==> src/rtl/matmul_addr_gen_pkg.sv <==
// Shared types and defaults for the matrix-multiply address generator.
package matmul_pkg;

    localparam int DEF_WIDTH = 8;
    localparam int DEF_DIM_W = 8;

    typedef enum logic [1:0] {
        IDLE = 2'd0,
        RUN  = 2'd1,
        DONE = 2'd2
    } state_t;

endpackage

==> src/rtl/matmul_addr_gen_if.sv <==
// Control-unit <-> address-generator bus: job setup, stepping and address results.
interface matmul_addr_gen_if #(
    parameter int WIDTH = 8,
    parameter int DIM_W = 8
);
    logic             start;
    logic             step;
    logic [DIM_W-1:0] dimM;
    logic [DIM_W-1:0] dimK;
    logic [DIM_W-1:0] dimN;
    logic [WIDTH-1:0] baseA;
    logic [WIDTH-1:0] baseB;
    logic [WIDTH-1:0] baseC;
    logic             busy;
    logic [WIDTH-1:0] addrA;
    logic [WIDTH-1:0] addrB;
    logic [WIDTH-1:0] addrC;
    logic             lastK;
    logic             done;
    logic             cfgErr;

    // Control unit side
    modport master (
        output start, step, dimM, dimK, dimN, baseA, baseB, baseC,
        input  busy, addrA, addrB, addrC, lastK, done, cfgErr
    );

    // Address generator side
    modport slave (
        input  start, step, dimM, dimK, dimN, baseA, baseB, baseC,
        output busy, addrA, addrB, addrC, lastK, done, cfgErr
    );
endinterface

==> src/rtl/matmul_addr_gen_wrap_counter.sv <==
// Loop index counter: counts 0..limit and wraps to 0 when enabled at limit.
module wrap_counter #(
    parameter int WIDTH = 8
) (
    input  logic             clk,
    input  logic             rst,
    input  logic             clr,
    input  logic             en,
    input  logic [WIDTH-1:0] limit,
    output logic [WIDTH-1:0] cnt,
    output logic             atLimit
);

    assign atLimit = (cnt == limit);

    // Index register; clear wins over enable so a new job always starts at 0.
    always_ff @(posedge clk) begin
        if (rst)
            cnt <= '0;
        else if (clr)
            cnt <= '0;
        else if (en)
            cnt <= atLimit ? '0 : cnt + WIDTH'(1);
    end

endmodule

==> src/rtl/matmul_addr_gen.sv <==
// Triple-loop (i, j, k) address sequencer for C = A x B, all row-major.
// k is innermost; addresses are updated incrementally without multipliers.
module matmul_addr_gen
    import matmul_pkg::*;
#(
    parameter int WIDTH = DEF_WIDTH,
    parameter int DIM_W = DEF_DIM_W
) (
    input  logic               Clk,
    input  logic               Rst,
    matmul_addr_gen_if.slave   bus
);

    state_t           state, state_nxt;
    logic             accept, reject;
    logic             k_en, j_en, i_en;
    logic             k_at, j_at, i_at;
    logic [DIM_W-1:0] k_idx, j_idx, i_idx;
    logic [DIM_W-1:0] dim_m, dim_k, dim_n;
    logic [DIM_W-1:0] lim_m, lim_k, lim_n;
    logic [WIDTH-1:0] base_a, base_b, base_c;
    logic [WIDTH-1:0] row_a, row_nxt;
    logic [WIDTH-1:0] k_w, n_w;
    logic [WIDTH-1:0] addr_a, addr_b, addr_c;
    logic             cfg_err;
    logic             unused_i;

    assign lim_m = dim_m - DIM_W'(1);
    assign lim_k = dim_k - DIM_W'(1);
    assign lim_n = dim_n - DIM_W'(1);
    assign k_w   = WIDTH'(dim_k);
    assign n_w   = WIDTH'(dim_n);
    assign row_nxt = row_a + k_w;

    // Loop nesting: a level advances only when every inner level wraps.
    assign j_en = k_en & k_at;
    assign i_en = j_en & j_at;

    // The i index itself is never needed; only its wrap flag matters.
    assign unused_i = ^i_idx;

    wrap_counter #(.WIDTH(DIM_W)) u_k (
        .clk(Clk), .rst(Rst), .clr(accept), .en(k_en),
        .limit(lim_k), .cnt(k_idx), .atLimit(k_at)
    );
    wrap_counter #(.WIDTH(DIM_W)) u_j (
        .clk(Clk), .rst(Rst), .clr(accept), .en(j_en),
        .limit(lim_n), .cnt(j_idx), .atLimit(j_at)
    );
    wrap_counter #(.WIDTH(DIM_W)) u_i (
        .clk(Clk), .rst(Rst), .clr(accept), .en(i_en),
        .limit(lim_m), .cnt(i_idx), .atLimit(i_at)
    );

    // State register.
    always_ff @(posedge Clk) begin
        if (Rst)
            state <= IDLE;
        else
            state <= state_nxt;
    end

    // Next state plus job accept/reject and step qualification.
    always_comb begin
        state_nxt = state;
        accept    = 1'b0;
        reject    = 1'b0;
        k_en      = 1'b0;
        case (state)
            IDLE: begin
                if (bus.start) begin
                    if (bus.dimM == '0 || bus.dimK == '0 || bus.dimN == '0) begin
                        reject = 1'b1;
                    end else begin
                        accept    = 1'b1;
                        state_nxt = RUN;
                    end
                end
            end
            RUN: begin
                k_en = bus.step;
                if (i_en && i_at)
                    state_nxt = DONE;
            end
            DONE:    state_nxt = IDLE;
            default: state_nxt = IDLE;
        endcase
    end

    // Job configuration latched on an accepted start; cfgErr pulses on reject.
    always_ff @(posedge Clk) begin
        if (Rst) begin
            dim_m   <= '0;
            dim_k   <= '0;
            dim_n   <= '0;
            base_a  <= '0;
            base_b  <= '0;
            base_c  <= '0;
            cfg_err <= 1'b0;
        end else begin
            cfg_err <= reject;
            if (accept) begin
                dim_m  <= bus.dimM;
                dim_k  <= bus.dimK;
                dim_n  <= bus.dimN;
                base_a <= bus.baseA;
                base_b <= bus.baseB;
                base_c <= bus.baseC;
            end
        end
    end

    // Address walk. The final term leaves addresses untouched so they hold
    // through DONE and IDLE.
    always_ff @(posedge Clk) begin
        if (Rst) begin
            row_a  <= '0;
            addr_a <= '0;
            addr_b <= '0;
            addr_c <= '0;
        end else if (accept) begin
            row_a  <= '0;
            addr_a <= bus.baseA;
            addr_b <= bus.baseB;
            addr_c <= bus.baseC;
        end else if (k_en) begin
            if (!k_at) begin
                addr_a <= addr_a + WIDTH'(1);
                addr_b <= addr_b + n_w;
            end else if (!j_at) begin
                addr_a <= base_a + row_a;
                addr_b <= base_b + WIDTH'(j_idx) + WIDTH'(1);
                addr_c <= addr_c + WIDTH'(1);
            end else if (!i_at) begin
                row_a  <= row_nxt;
                addr_a <= base_a + row_nxt;
                addr_b <= base_b;
                addr_c <= addr_c + WIDTH'(1);
            end
        end
    end

    assign bus.busy   = (state == RUN);
    assign bus.done   = (state == DONE);
    assign bus.lastK  = (state == RUN) && (k_idx == lim_k);
    assign bus.cfgErr = cfg_err;
    assign bus.addrA  = addr_a;
    assign bus.addrB  = addr_b;
    assign bus.addrC  = addr_c;

endmodule
==> src/flat_wrapper.sv <==
// flat-port wrapper written by rule: the top's interface ports become plain ports
module matmul_addr_gen_flat import matmul_pkg::*;
#(
    parameter int WIDTH = DEF_WIDTH,
    parameter int DIM_W = DEF_DIM_W
)
  (Clk, Rst, bus_start, bus_step, bus_dimM, bus_dimK, bus_dimN, bus_baseA, bus_baseB, bus_baseC, bus_busy, bus_addrA, bus_addrB, bus_addrC, bus_lastK, bus_done, bus_cfgErr);
  matmul_addr_gen_if #(.WIDTH(WIDTH), .DIM_W(DIM_W)) bus_i ();
  input  logic Clk;
  input  logic Rst;
  input wire logic [$bits(bus_i.start)-1:0] bus_start;
  input wire logic [$bits(bus_i.step)-1:0] bus_step;
  input wire logic [$bits(bus_i.dimM)-1:0] bus_dimM;
  input wire logic [$bits(bus_i.dimK)-1:0] bus_dimK;
  input wire logic [$bits(bus_i.dimN)-1:0] bus_dimN;
  input wire logic [$bits(bus_i.baseA)-1:0] bus_baseA;
  input wire logic [$bits(bus_i.baseB)-1:0] bus_baseB;
  input wire logic [$bits(bus_i.baseC)-1:0] bus_baseC;
  output wire logic [$bits(bus_i.busy)-1:0] bus_busy;
  output wire logic [$bits(bus_i.addrA)-1:0] bus_addrA;
  output wire logic [$bits(bus_i.addrB)-1:0] bus_addrB;
  output wire logic [$bits(bus_i.addrC)-1:0] bus_addrC;
  output wire logic [$bits(bus_i.lastK)-1:0] bus_lastK;
  output wire logic [$bits(bus_i.done)-1:0] bus_done;
  output wire logic [$bits(bus_i.cfgErr)-1:0] bus_cfgErr;
  assign bus_i.start = bus_start;
  assign bus_i.step = bus_step;
  assign bus_i.dimM = bus_dimM;
  assign bus_i.dimK = bus_dimK;
  assign bus_i.dimN = bus_dimN;
  assign bus_i.baseA = bus_baseA;
  assign bus_i.baseB = bus_baseB;
  assign bus_i.baseC = bus_baseC;
  assign bus_busy = bus_i.busy;
  assign bus_addrA = bus_i.addrA;
  assign bus_addrB = bus_i.addrB;
  assign bus_addrC = bus_i.addrC;
  assign bus_lastK = bus_i.lastK;
  assign bus_done = bus_i.done;
  assign bus_cfgErr = bus_i.cfgErr;
  matmul_addr_gen #(.WIDTH(WIDTH), .DIM_W(DIM_W)) u_core (.Clk(Clk), .Rst(Rst), .bus(bus_i));
endmodule
==> config.mk <==
export PLATFORM = asap7
export DESIGN_NAME = matmul_addr_gen_flat
export DESIGN_NICKNAME = d
export VERILOG_FILES = /design/src/rtl/matmul_addr_gen_pkg.sv /design/src/rtl/matmul_addr_gen_if.sv /design/src/rtl/matmul_addr_gen_wrap_counter.sv /design/src/rtl/matmul_addr_gen.sv /design/src/flat_wrapper.sv
export SDC_FILE = /design/constraint.sdc
export NUM_CORES = 1
export LEC_CHECK = 0
export ABC_AREA = 0
export BUFFER_PORTS_ARGS = -buffer_cell BUFx2_ASAP7_75t_R
export CELL_PAD_IN_SITES_DETAIL_PLACEMENT = 2
export CELL_PAD_IN_SITES_GLOBAL_PLACEMENT = 2
export CORE_MARGIN = 2.5
export CORE_UTILIZATION = 40
export CORNER = TC
export CTS_BUF_LIST = BUFx4_ASAP7_75t_R BUFx8_ASAP7_75t_R
export CTS_CLUSTER_DIAMETER = 30
export DETAILED_ROUTE_END_ITERATION = 16
export PLACE_DENSITY_LB_ADDON = 0.1
export SLEW_MARGIN = 20
export SYNTH_ARGS = -nofsm -noshare
export SYNTH_HDL_FRONTEND = slang
export SYNTH_SLANG_ARGS = --single-unit
==> constraint.sdc <==
# times in ps, capacitances in fF
create_clock -name Clk -period 1545 [get_ports Clk]
set_clock_uncertainty 15 [all_clocks]
set_input_delay 309 -clock Clk [delete_from_list [all_inputs] [get_ports Clk]]
set_output_delay 309 -clock Clk [all_outputs]
set_load 2 [all_outputs]
Word level (Yosys, flattened, before mapping)
Index checks and enable logic that the tools add are counted.
{ "classes": {"n_addsub": 14, "eq_ne": 10, "muxes": 27, "bitwise_logic": 5, "reduce_logical": 16} }
{ "op_table": {"columns": ["operator", "count"], "rows": [
  ["$mux 8", 18],
  ["$add 8x1->8 const B", 6],
  ["$add 8x8->8", 5],
  ["$eq 8x8->1", 3],
  ["$logic_not 8->1", 3],
  ["$sub 8x1->8 const B", 3],
  ["$mux 2", 3],
  ["$reduce_and 3->1", 2],
  ["$mux 1", 5],
  ["$ne 2x2->1 const B", 2],
  ["$ne 4x3->1 const B", 1],
  ["$pmux 2 s2", 1],
  ["$reduce_and 4->1", 1],
  ["$reduce_bool 2->1", 2],
  ["$ne 3x2->1 const B", 1],
  ["$not 1->1", 3],
  ["$reduce_or 3->1", 1],
  ["$and 1x1->1", 2],
  ["$eq 2x1->1 const B", 1],
  ["$eq 2x2->1 const B", 1],
  ["$logic_and 1x1->1", 2],
  ["$logic_not 2->1", 1],
  ["$logic_or 1x1->1", 2],
  ["$ne 2x1->1 const B", 1],
  ["2 further kinds", 2]
]} }
{ "totals": {"register_bits": 99, "in_bits": 52, "out_inout_bits": 28, "word_cells": 86} }

Logic depth before layout (Yosys ltp)
Gate-level depths: netlist (run 1).
{ "logic_depth": {"word_depth": 8, "ltp_mapped": 17} }

Cells and area by module
Synthesis (run 1) repeated with hierarchy kept, for this count alone.
{ "hier_totals": {"cells_unflattened": 800, "hier_area_um2": 100.631} }
{ "by_module_without_submodules": {"columns": ["mod", "instances", "cells_per_inst", "area_each_um2", "seq_area_each_um2"], "rows": [
  ["matmul_addr_gen", 1, 642, 79.446, 21.870],
  ["wrap_counter at u_core.u_i ...", 2, 53, 7.042, 2.333],
  ["wrap_counter at u_core.u_k", 1, 52, 7.100, 2.333]
]} }

Least setup slack after synthesis (run 1)
Ideal clock, no wire load.
{ "synth_timing": {"kind": "flip-flop to output port", "from": "register u_core.dim_k[2]", "to": "output port bus_lastK", "arrival_ps": 306.3, "path_slack_ps": 914.7, "path_stages_with_launch": 9, "cell_sequence": "DFFHQNx1 AND4x1 XNOR2x2 OA211x2 OAI21x1 NOR3x1 BUFx2 BUFx3 AND2x2"} }
{ "synth_via": {"elab_chain_len": 3} }
{ "synth_lines": {"columns": ["item", "line_no", "source"], "rows": [
  ["from (decl)", "matmul_addr_gen.sv:19", "logic [DIM_W-1:0] dim_m, dim_k, dim_n;"],
  ["from (signal assigned)", "matmul_addr_gen.sv:104", "dim_k <= bus.dimK;"],
  ["$sub 8x1->8", "matmul_addr_gen.sv:29", "assign lim_k = dim_k - DIM_W'(1);"],
  ["$eq 8x8->1", "matmul_addr_gen.sv:145", "assign bus.lastK = (state == RUN) && (k_idx == lim_k);"],
  ["$logic_and 1x1->1", "matmul_addr_gen.sv:145", null],
  ["to (decl)", "flat_wrapper.sv:23", "output wire logic [$bits(bus_i.lastK)-1:0] bus_lastK;"]
]} }
Every way passes these cells.

Worst setup path in the final report (run 1)
{ "layout_timing": {"from": "register u_core.dim_k[4]", "to": "output port bus_lastK"} }
The elaborated chain is that of the path after synthesis.

==> results of run 1 <==
==> per-layer routing <==
layer	GRT usage (%)	part of all wire, %	up-vias
M1	-	-	3007
M2	14.8	40	4406
M3	15.1	51	217
M4	2.29	6.0	53
M5	1.74	2.6	0
M6	0	0	0
M7	0	0	-
==> worst paths after layout <==
kind | depth (start not counted) | slack (ps) | endpoint
worst max-delay path | 8 | 803 | bus_lastK
worst min-delay path | 1 | 50 | u_core.base_b[7]
worst max register to register | 8 | 951 | u_core.row_a[3]
worst min register to register | 1 | 50 | u_core.base_b[7]
==> worst max-delay path, cell delays in order (launching register included) <==
cell	delay (ps)
DFFHQNx1	88
XOR2x2	49
XNOR2x2	34
OA211x2	38
OAI21x1	13
NOR3x1	20
BUFx3	41
AND2x2	37
BUFx2	22
==> kinds of logic (layout without fill, tap and decap cells) <==
group	after synthesis	count (layout)	synth area share, %
AO/OA/AOI/OAI	224	224	25.7
XOR/XNOR	62	62	9.32
adder cells (fa/ha/maj)	21	21	3.60
buffers and inverters	149	194	7.93
flip-flops	99	99	27.0
AND/OR/NAND/NOR	292	292	26.5
==> area by class of cell <==
class	count	area, µm²
Multi-Input combinational cell	599	69.7
Inverter	96	4.21
Fill cell	1652	146
Clock inverter	6	0.991
Timing Repair Buffer	82	6.02
Tap cell	118	3.44
Clock buffer	10	1.02
Sequential cell	99	28.9
==> state kept, by name (all words and copies together) (netlist names) <==
| signal | cells |
|---|---|
| u_core.state | 2 |
| u_core.bus.addrC | 8 |
| u_core.dim_n | 8 |
| u_core.bus.addrB | 8 |
| u_core.base_a | 8 |
| u_core.dim_k | 8 |
| u_core.u_k.cnt | 8 |
| u_core.base_b | 8 |
| u_core.bus.cfgErr | 1 |
| u_core.bus.addrA | 8 |
| u_core.u_j.cnt | 8 |
| u_core.u_i.cnt | 8 |
| u_core.dim_m | 8 |
| u_core.row_a | 8 |
==> stage by stage <==
stage                     setup WS (ps)  area (µm²)  hold WS, ps  instances  utilization, %
final                               803         114         50.3       1010            44.0
after global routing                781         114         53.1       1010            44.0
after CTS                           797         114         50.7       1010            44.0
after detailed placement            737         112         49.9        994            43.2
after global placement              745         112         50.5        994            43.2
after floorplan                     915         107         43.9        847               -
==> cell usage after synthesis (2+ instances only) <==
library cell	count
DFFHQNx1	99
INVx1	95
NAND2x1	64
OA211x2	58
OA21x2	47
AO21x1	43
BUFx2	41
OR3x1	40
AND3x1	38
NOR2x1	38
XNOR2x2	38
XOR2x2	22
AND4x1	21
AND2x2	20
OAI21x1	19
OR2x2	17
AOI21x1	16
OR4x1	16
FAx1	15
AO31x2	12
AOI211x1	10
OR5x1	10
OA31x2	9
BUFx3	7
NOR3x1	7
MAJx2	6
NAND3x1	5
AND5x1	4
AND5x2	3
AO221x1	3
BUFx6f	3
AND4x2	2
AO32x1	2
AOI22x1	2
BUFx4f	2
OR5x2	2
XNOR2x1	2
==> where the power goes <==
group	internal [mW]	leakage, nW	switching [mW]
combinational	0.0277	73.0	0.0297
sequential	0.0812	22.1	0.00626
clock	0.0140	1.89	0.0295
==> placed cells by master, fill, tap and decap left out, drive strengths merged <==
cell       n
NAND2     65
OA31       9
OAI21     19
BUF       92
DFFHQN    99
XOR2      22
AO22       1
AND5       7
AOI221     1
OA211     58
AOI211    10
AO31      12
AND3      39
NOR2      38
OR2       17
AOI21     16
AO221      3
NAND3      5
AND2      21
XNOR2     40
OA21      47
AO21      43
MAJ        6
AND4      23
OA221      1
OR5       12
NOR3       7
INV      100
OR3       41
CKINVDC    2
FA        15
AOI22      2
AO32       2
OR4       17
==> results.md, run 1 <==
- Pin count of the biggest net entering global routing: 82
- Post-CTS sizing: 0
- Critical Path Source Type: flip-flop
- Top post-synthesis cells by area: DFFHQNx1, OA211x2, XNOR2x2
- CP endpoint kind: output port
- Fraction of registers with async set/reset: 0%
- Crit path from: u_core.dim_k[4]
- Die height: 21.4 µm
- Iter 0 DRT Violations: 136
- Status: completed
- GP Congestion: 0.542
- Final hold viol count: 0
- DRC violations left: 0
- Least-Margin Pin Slew: 229 ps
- Area Overhead vs Synth: 6.73%
- H-tree Lvls: 3
- Slew headroom: 28.3%
- RSZ-0062 raised after global routing: no
- Top cell type's share of synthesized area: 27.0%
- Worst EP arrival: 418 ps
- # diodes: 0
- Post-synthesis register bit count: 99
- Die X: 21.4 µm
- Root Buffer Master: BUFx4
- Most used flip-flop cell after synthesis: DFFHQNx1
- Hold WC Path Type: reg2reg
- Setup violators final: 0
- I/O pin cnt: 80
- Tcrit/Tclk final: 48.0%
- Static Leak: 97.0 nW
- FF-to-FF Start: u_core.dim_n[0]
- Core Region: 260 µm²
- Post-Syn Nets: 914
- First-pass GRT wire length: 4160 µm
- Max Slew Vio Count: 0
- Post-route setup TNS: 0 ps
- DRT M2 WL: 1090 µm
- Period minus WS final: 742 ps
- Port Buffers: 79
- M3 routed WL: 1390 µm
- Mean Syn Cell Area: 0.126 µm²
- Sequential element share of the synthesized area: 27.0%
- Crit path kind: reg2out
- Vias in the first global route: 7,752
- Die area: 456 µm²
- Yosys Warn Count: 1
- WL final: 2720 µm
- Sink Count: 99
- Mapped Area: 107 µm²
- WL M4: 162 µm
- Clock Tree Buf Depth: 2
- Starting Density: 41.2%
- Area leader, netlist: DFFHQNx1
- Cells after Synth: 847
- Pwr Density: 1650 nW/µm²
- FMAX: 1.35 GHz
- Max-Cap Viols: 0
- Pre-antenna DRT Iters: 3
- Grt ovf: 0
- Power after layout: 189 µW
- DR WL/cell: 2.69 µm
- Total track usage: 7.04%
- Final antenna-violating net count: 0
- Worst Path Required: 1221 ps
- Worst-path clk slew: 35 ps
- Hold_sp: u_core.base_b[7]
- Via-per-instance ratio: 7.61
- CTS tree: built
- Num CTS Buffers: 9
- Hold-fix buffers, CTS: 0
- Peak supply drop: 0.489 mV
- Rows: 59
- Net count, final: 954
- # Post-CTS Setup Buffers: 0
- DP HPWL: 2120 µm
- Via count: 7,683
- CP max FO: 29
- Worst-Skew Late Latency: 71 ps
- Synth unique cells: 46
- Share of cells above drive strength 1: 38.2%
Note: power is estimated with default switching activity, not from simulation.
==> run 2, diff against run 1 <==
--- a/config.mk
+++ b/config.mk
@@ -5,12 +5,12 @@
 export SDC_FILE = /design/constraint.sdc
 export NUM_CORES = 1
 export LEC_CHECK = 0
-export ABC_AREA = 0
+export ABC_AREA = 1
 export BUFFER_PORTS_ARGS = -buffer_cell BUFx2_ASAP7_75t_R
 export CELL_PAD_IN_SITES_DETAIL_PLACEMENT = 2
 export CELL_PAD_IN_SITES_GLOBAL_PLACEMENT = 2
 export CORE_MARGIN = 2.5
-export CORE_UTILIZATION = 40
+export CORE_UTILIZATION = 36
 export CORNER = TC
 export CTS_BUF_LIST = BUFx4_ASAP7_75t_R BUFx8_ASAP7_75t_R
 export CTS_CLUSTER_DIAMETER = 30
==> constraint.sdc (replaced) <==
# times in ps, capacitances in fF
create_clock -name Clk -period 650 [get_ports Clk]
set_clock_uncertainty 15 [all_clocks]
set_input_delay 130 -clock Clk [delete_from_list [all_inputs] [get_ports Clk]]
set_output_delay 130 -clock Clk [all_outputs]
set_load 2 [all_outputs]
==> run 2 against run 1 <==
Compared with the run above: count of clock-buffer cells in the layout fell by 1; routed wire length rose by 1.1%; worst setup slack got worse by 730 ps; sequential share of layout area barely moved; worst hold slack got worse by 4.3 ps; sequential power rose by 130%.
==> results.md, run 2 <==
- Post-Syn Nets: 946 (+3.5%)
- Post-CTS sizing: 0 (unchanged)
- Fin worst setup slack: 77.6 ps (-725 ps)
- Grt ovf: 0 (unchanged)
- Reg2Reg Depth: 15 (+7)
- Fraction of registers with async set/reset: 0% (unchanged)
- Top post-synthesis cells by area: DFFHQNx1, XOR2x2, INVx1
- Final Hold Slack: 46.1 ps (-4.29 ps)
- Sink Count: 99 (unchanged)
- Top Usage Layer GRT: M3
- Pre-CTS setup slack: 83.6 ps (-653 ps)
- H-tree Lvls: 3 (unchanged)
- Static Leak: 95.9 nW (-1.2%)
- RSZ-0062 raised after global routing: no
- # diodes: 0 (unchanged)
- Setup violators final: 0 (unchanged)
- Yosys Warn Count: 1 (unchanged)
- Most frequent cells in the layout: INVx1, DFFHQNx1, BUFx2, AO21x1, NOR2x1
- Worst-Skew Late Latency: 71 ps (about the same)
- Die area: 489 µm² (+7.1%)
- Peak supply drop: 1.01 mV (+110%)
- Vias in the first global route: 7,780 (+0.36%)
- Register area: 28.9 µm² (unchanged)
- Hold-fix buffers, CTS: 0 (unchanged)
- Pin count of the biggest net entering global routing: 39 (-52%)
- Period minus WS final: 572 ps
- Mean Syn Cell Area: 0.120 µm² (-5.2%)
- GR M3 Demand/Resource: 15.2% (+0.14 points)
- Grt M2 use: 13.8% (-1.0 points)
- Most frequent cell after synthesis: INVx1
- Tcrit/Tclk final: 88.1%
- CP endpoint kind: output port
- R2R setup slack: 90 ps (-860 ps)
- Synth unique cells: 43 (-6.5%)
- Max Slew Vio Count: 0 (unchanged)
- Most used flip-flop cell after synthesis: DFFHQNx1
- Worst EP arrival: 427 ps (+9 ps)
- Via count: 7,549 (-1.7%)
- Share of cells above drive strength 1: 28.3% (-9.9 points)
- Pre-antenna DRT Iters: 4 (+1)
- DRC violations left: 0 (unchanged)
- Die X: 22.1 µm (+3.5%)
- WL final: 2750 µm (+1.1%)
- Port Buffers: 79 (unchanged)
- # Post-CTS Setup Buffers: 0 (unchanged)
- Slew headroom: 56.3% (+28 points)
- Filler Cells Inserted: 1,786 (+8.1%)
- Pwr Density: 3920 nW/µm² (+140%)
- FMAX: 1.75 GHz
- Post-synthesis register bit count: 99 (unchanged)
- Via-per-instance ratio: 7.02 (-7.7%)
- Num CTS Buffers: 9 (unchanged)
- M4 Use GR: 1.63% (-0.66 points)
- Least-Margin Pin Slew: 140 ps (-89.7 ps)
- Hold_sp: u_core.bus.addrB[1]
- Dpl cell area: 113 µm² (+0.48%)
- CTS tree: built
- Rows: 62 (+5.1%)
- Total track usage: 6.80% (-0.25 points)
- Hold WC Path Type: reg2reg
- Clock Tree Buf Depth: 2 (unchanged)
- Critical Path Source Type: flip-flop
- Die height: 22.1 µm (+3.5%)
- Worst Hold Path Cells: 1 (unchanged)
- Finished Cell Area: 114 µm² (+0.17%)
- Worst Path Required: 505 ps (-716 ps)
- Starting Density: 36.9% (-4.3 points)
- Area Overhead vs Synth: 8.64%
- Status: completed
- Core Region: 286 µm² (+10%)
- Final hold viol count: 0 (unchanged)
- Multi-input logic area: 66.8 µm² (-4.1%)
- Cells after Synth: 879 (+3.8%)
- GP Congestion: 0.531 (-2.0%)
- Crit path from: u_core.dim_k[0]
- I/O pin cnt: 80 (unchanged)
- Max-Cap Viols: 0 (unchanged)
- Root Buffer Master: BUFx4
- Worst-path clk slew: 34 ps (about the same)
- Sequential element share of the synthesized area: 27.4% (+0.44 points)
- Post-route setup TNS: 0 ps (unchanged)
- DP HPWL: 2230 µm (+5.2%)
- Top cell type's share of synthesized area: 27.4% (+0.44 points)
- Mapped Area: 105 µm² (-1.6%)
- Final antenna-violating net count: 0 (unchanged)
- Net count, final: 1,013 (+6.2%)
- Area leader, netlist: DFFHQNx1
- FF-to-FF Start: u_core.dim_n[0]
- CP max FO: 17 (-41%)
- Most common cell after layout, fill and taps aside: INVx1
- DR WL/cell: 2.56 µm (-5.0%)
- First-pass GRT wire length: 4210 µm (+1.0%)
- Iter 0 DRT Violations: 84 (-38%)
- Post-synth top cells: INVx1, DFFHQNx1, AO21x1
- Crit path kind: reg2out
run 2: final cells by class:
class                           count  area share, %
Multi-Input combinational cell    593           58.4
Inverter                          154           5.98
Sequential cell                    99           25.2
Clock buffer                        9          0.803
Tap cell                          124           3.16
Timing Repair Buffer               89           5.80
Clock inverter                      7          0.650
run 2: final timing paths:
check                        end
max                    bus_lastK
min          u_core.bus.addrB[1]
max reg2reg  u_core.bus.addrA[5]
min reg2reg  u_core.bus.addrB[1]
run 2: through the flow:
step | cells | utilization, % | power (mW)
global route | 1075 | 40.1 | 0.463
detailed placement | 1059 | 39.5 | 0.351
global placement | 1059 | 39.5 | 0.348
floorplan | 879 | - | 0.327
CTS | 1075 | 40.1 | 0.452
finish | 1075 | 40.1 | 0.449
run 2: kinds of logic (layout without fill, tap and decap cells):
kind of cell / Yosys count / count (layout) / share of synthesized area [%]
buffers and inverters: 187 / 259 / 9.16
and+or+nand+nor: 260 / 260 / 24.5
adders and majority gates: 17 / 17 / 3.16
DFF: 99 / 99 / 27.4
xor gates and xnor gates: 52 / 52 / 7.97
AOI/OAI and AO/OA: 264 / 264 / 27.8
run 2: critical path, stage by stage (launching register included):
cell and delay, ps:
DFFHQNx1 77, AND3x2 49, AND3x4 33, NAND2x1 15
OAI22x1 20, OAI21x1 15, OA21x2 33, NAND2x2 55
NOR2x2 29, BUFx2 29
run 2: per-layer routing:
metal | vias up | routed length (µm) | share of wire [%]
M7 | - | 0 | 0
M6 | 0 | 0 | 0
M5 | 0 | 92 | 3.3
M4 | 70 | 127 | 4.6
M3 | 198 | 1450 | 53
M2 | 4299 | 1070 | 39
M1 | 2982 | - | -
run 2: where the power goes:
group	internal (mW)	leakage (nW)	total, mW	switching, mW
sequential	0.193	22.1	0.204	0.0107
combinational	0.0608	71.8	0.138	0.0771
clock	0.0325	2.02	0.107	0.0747
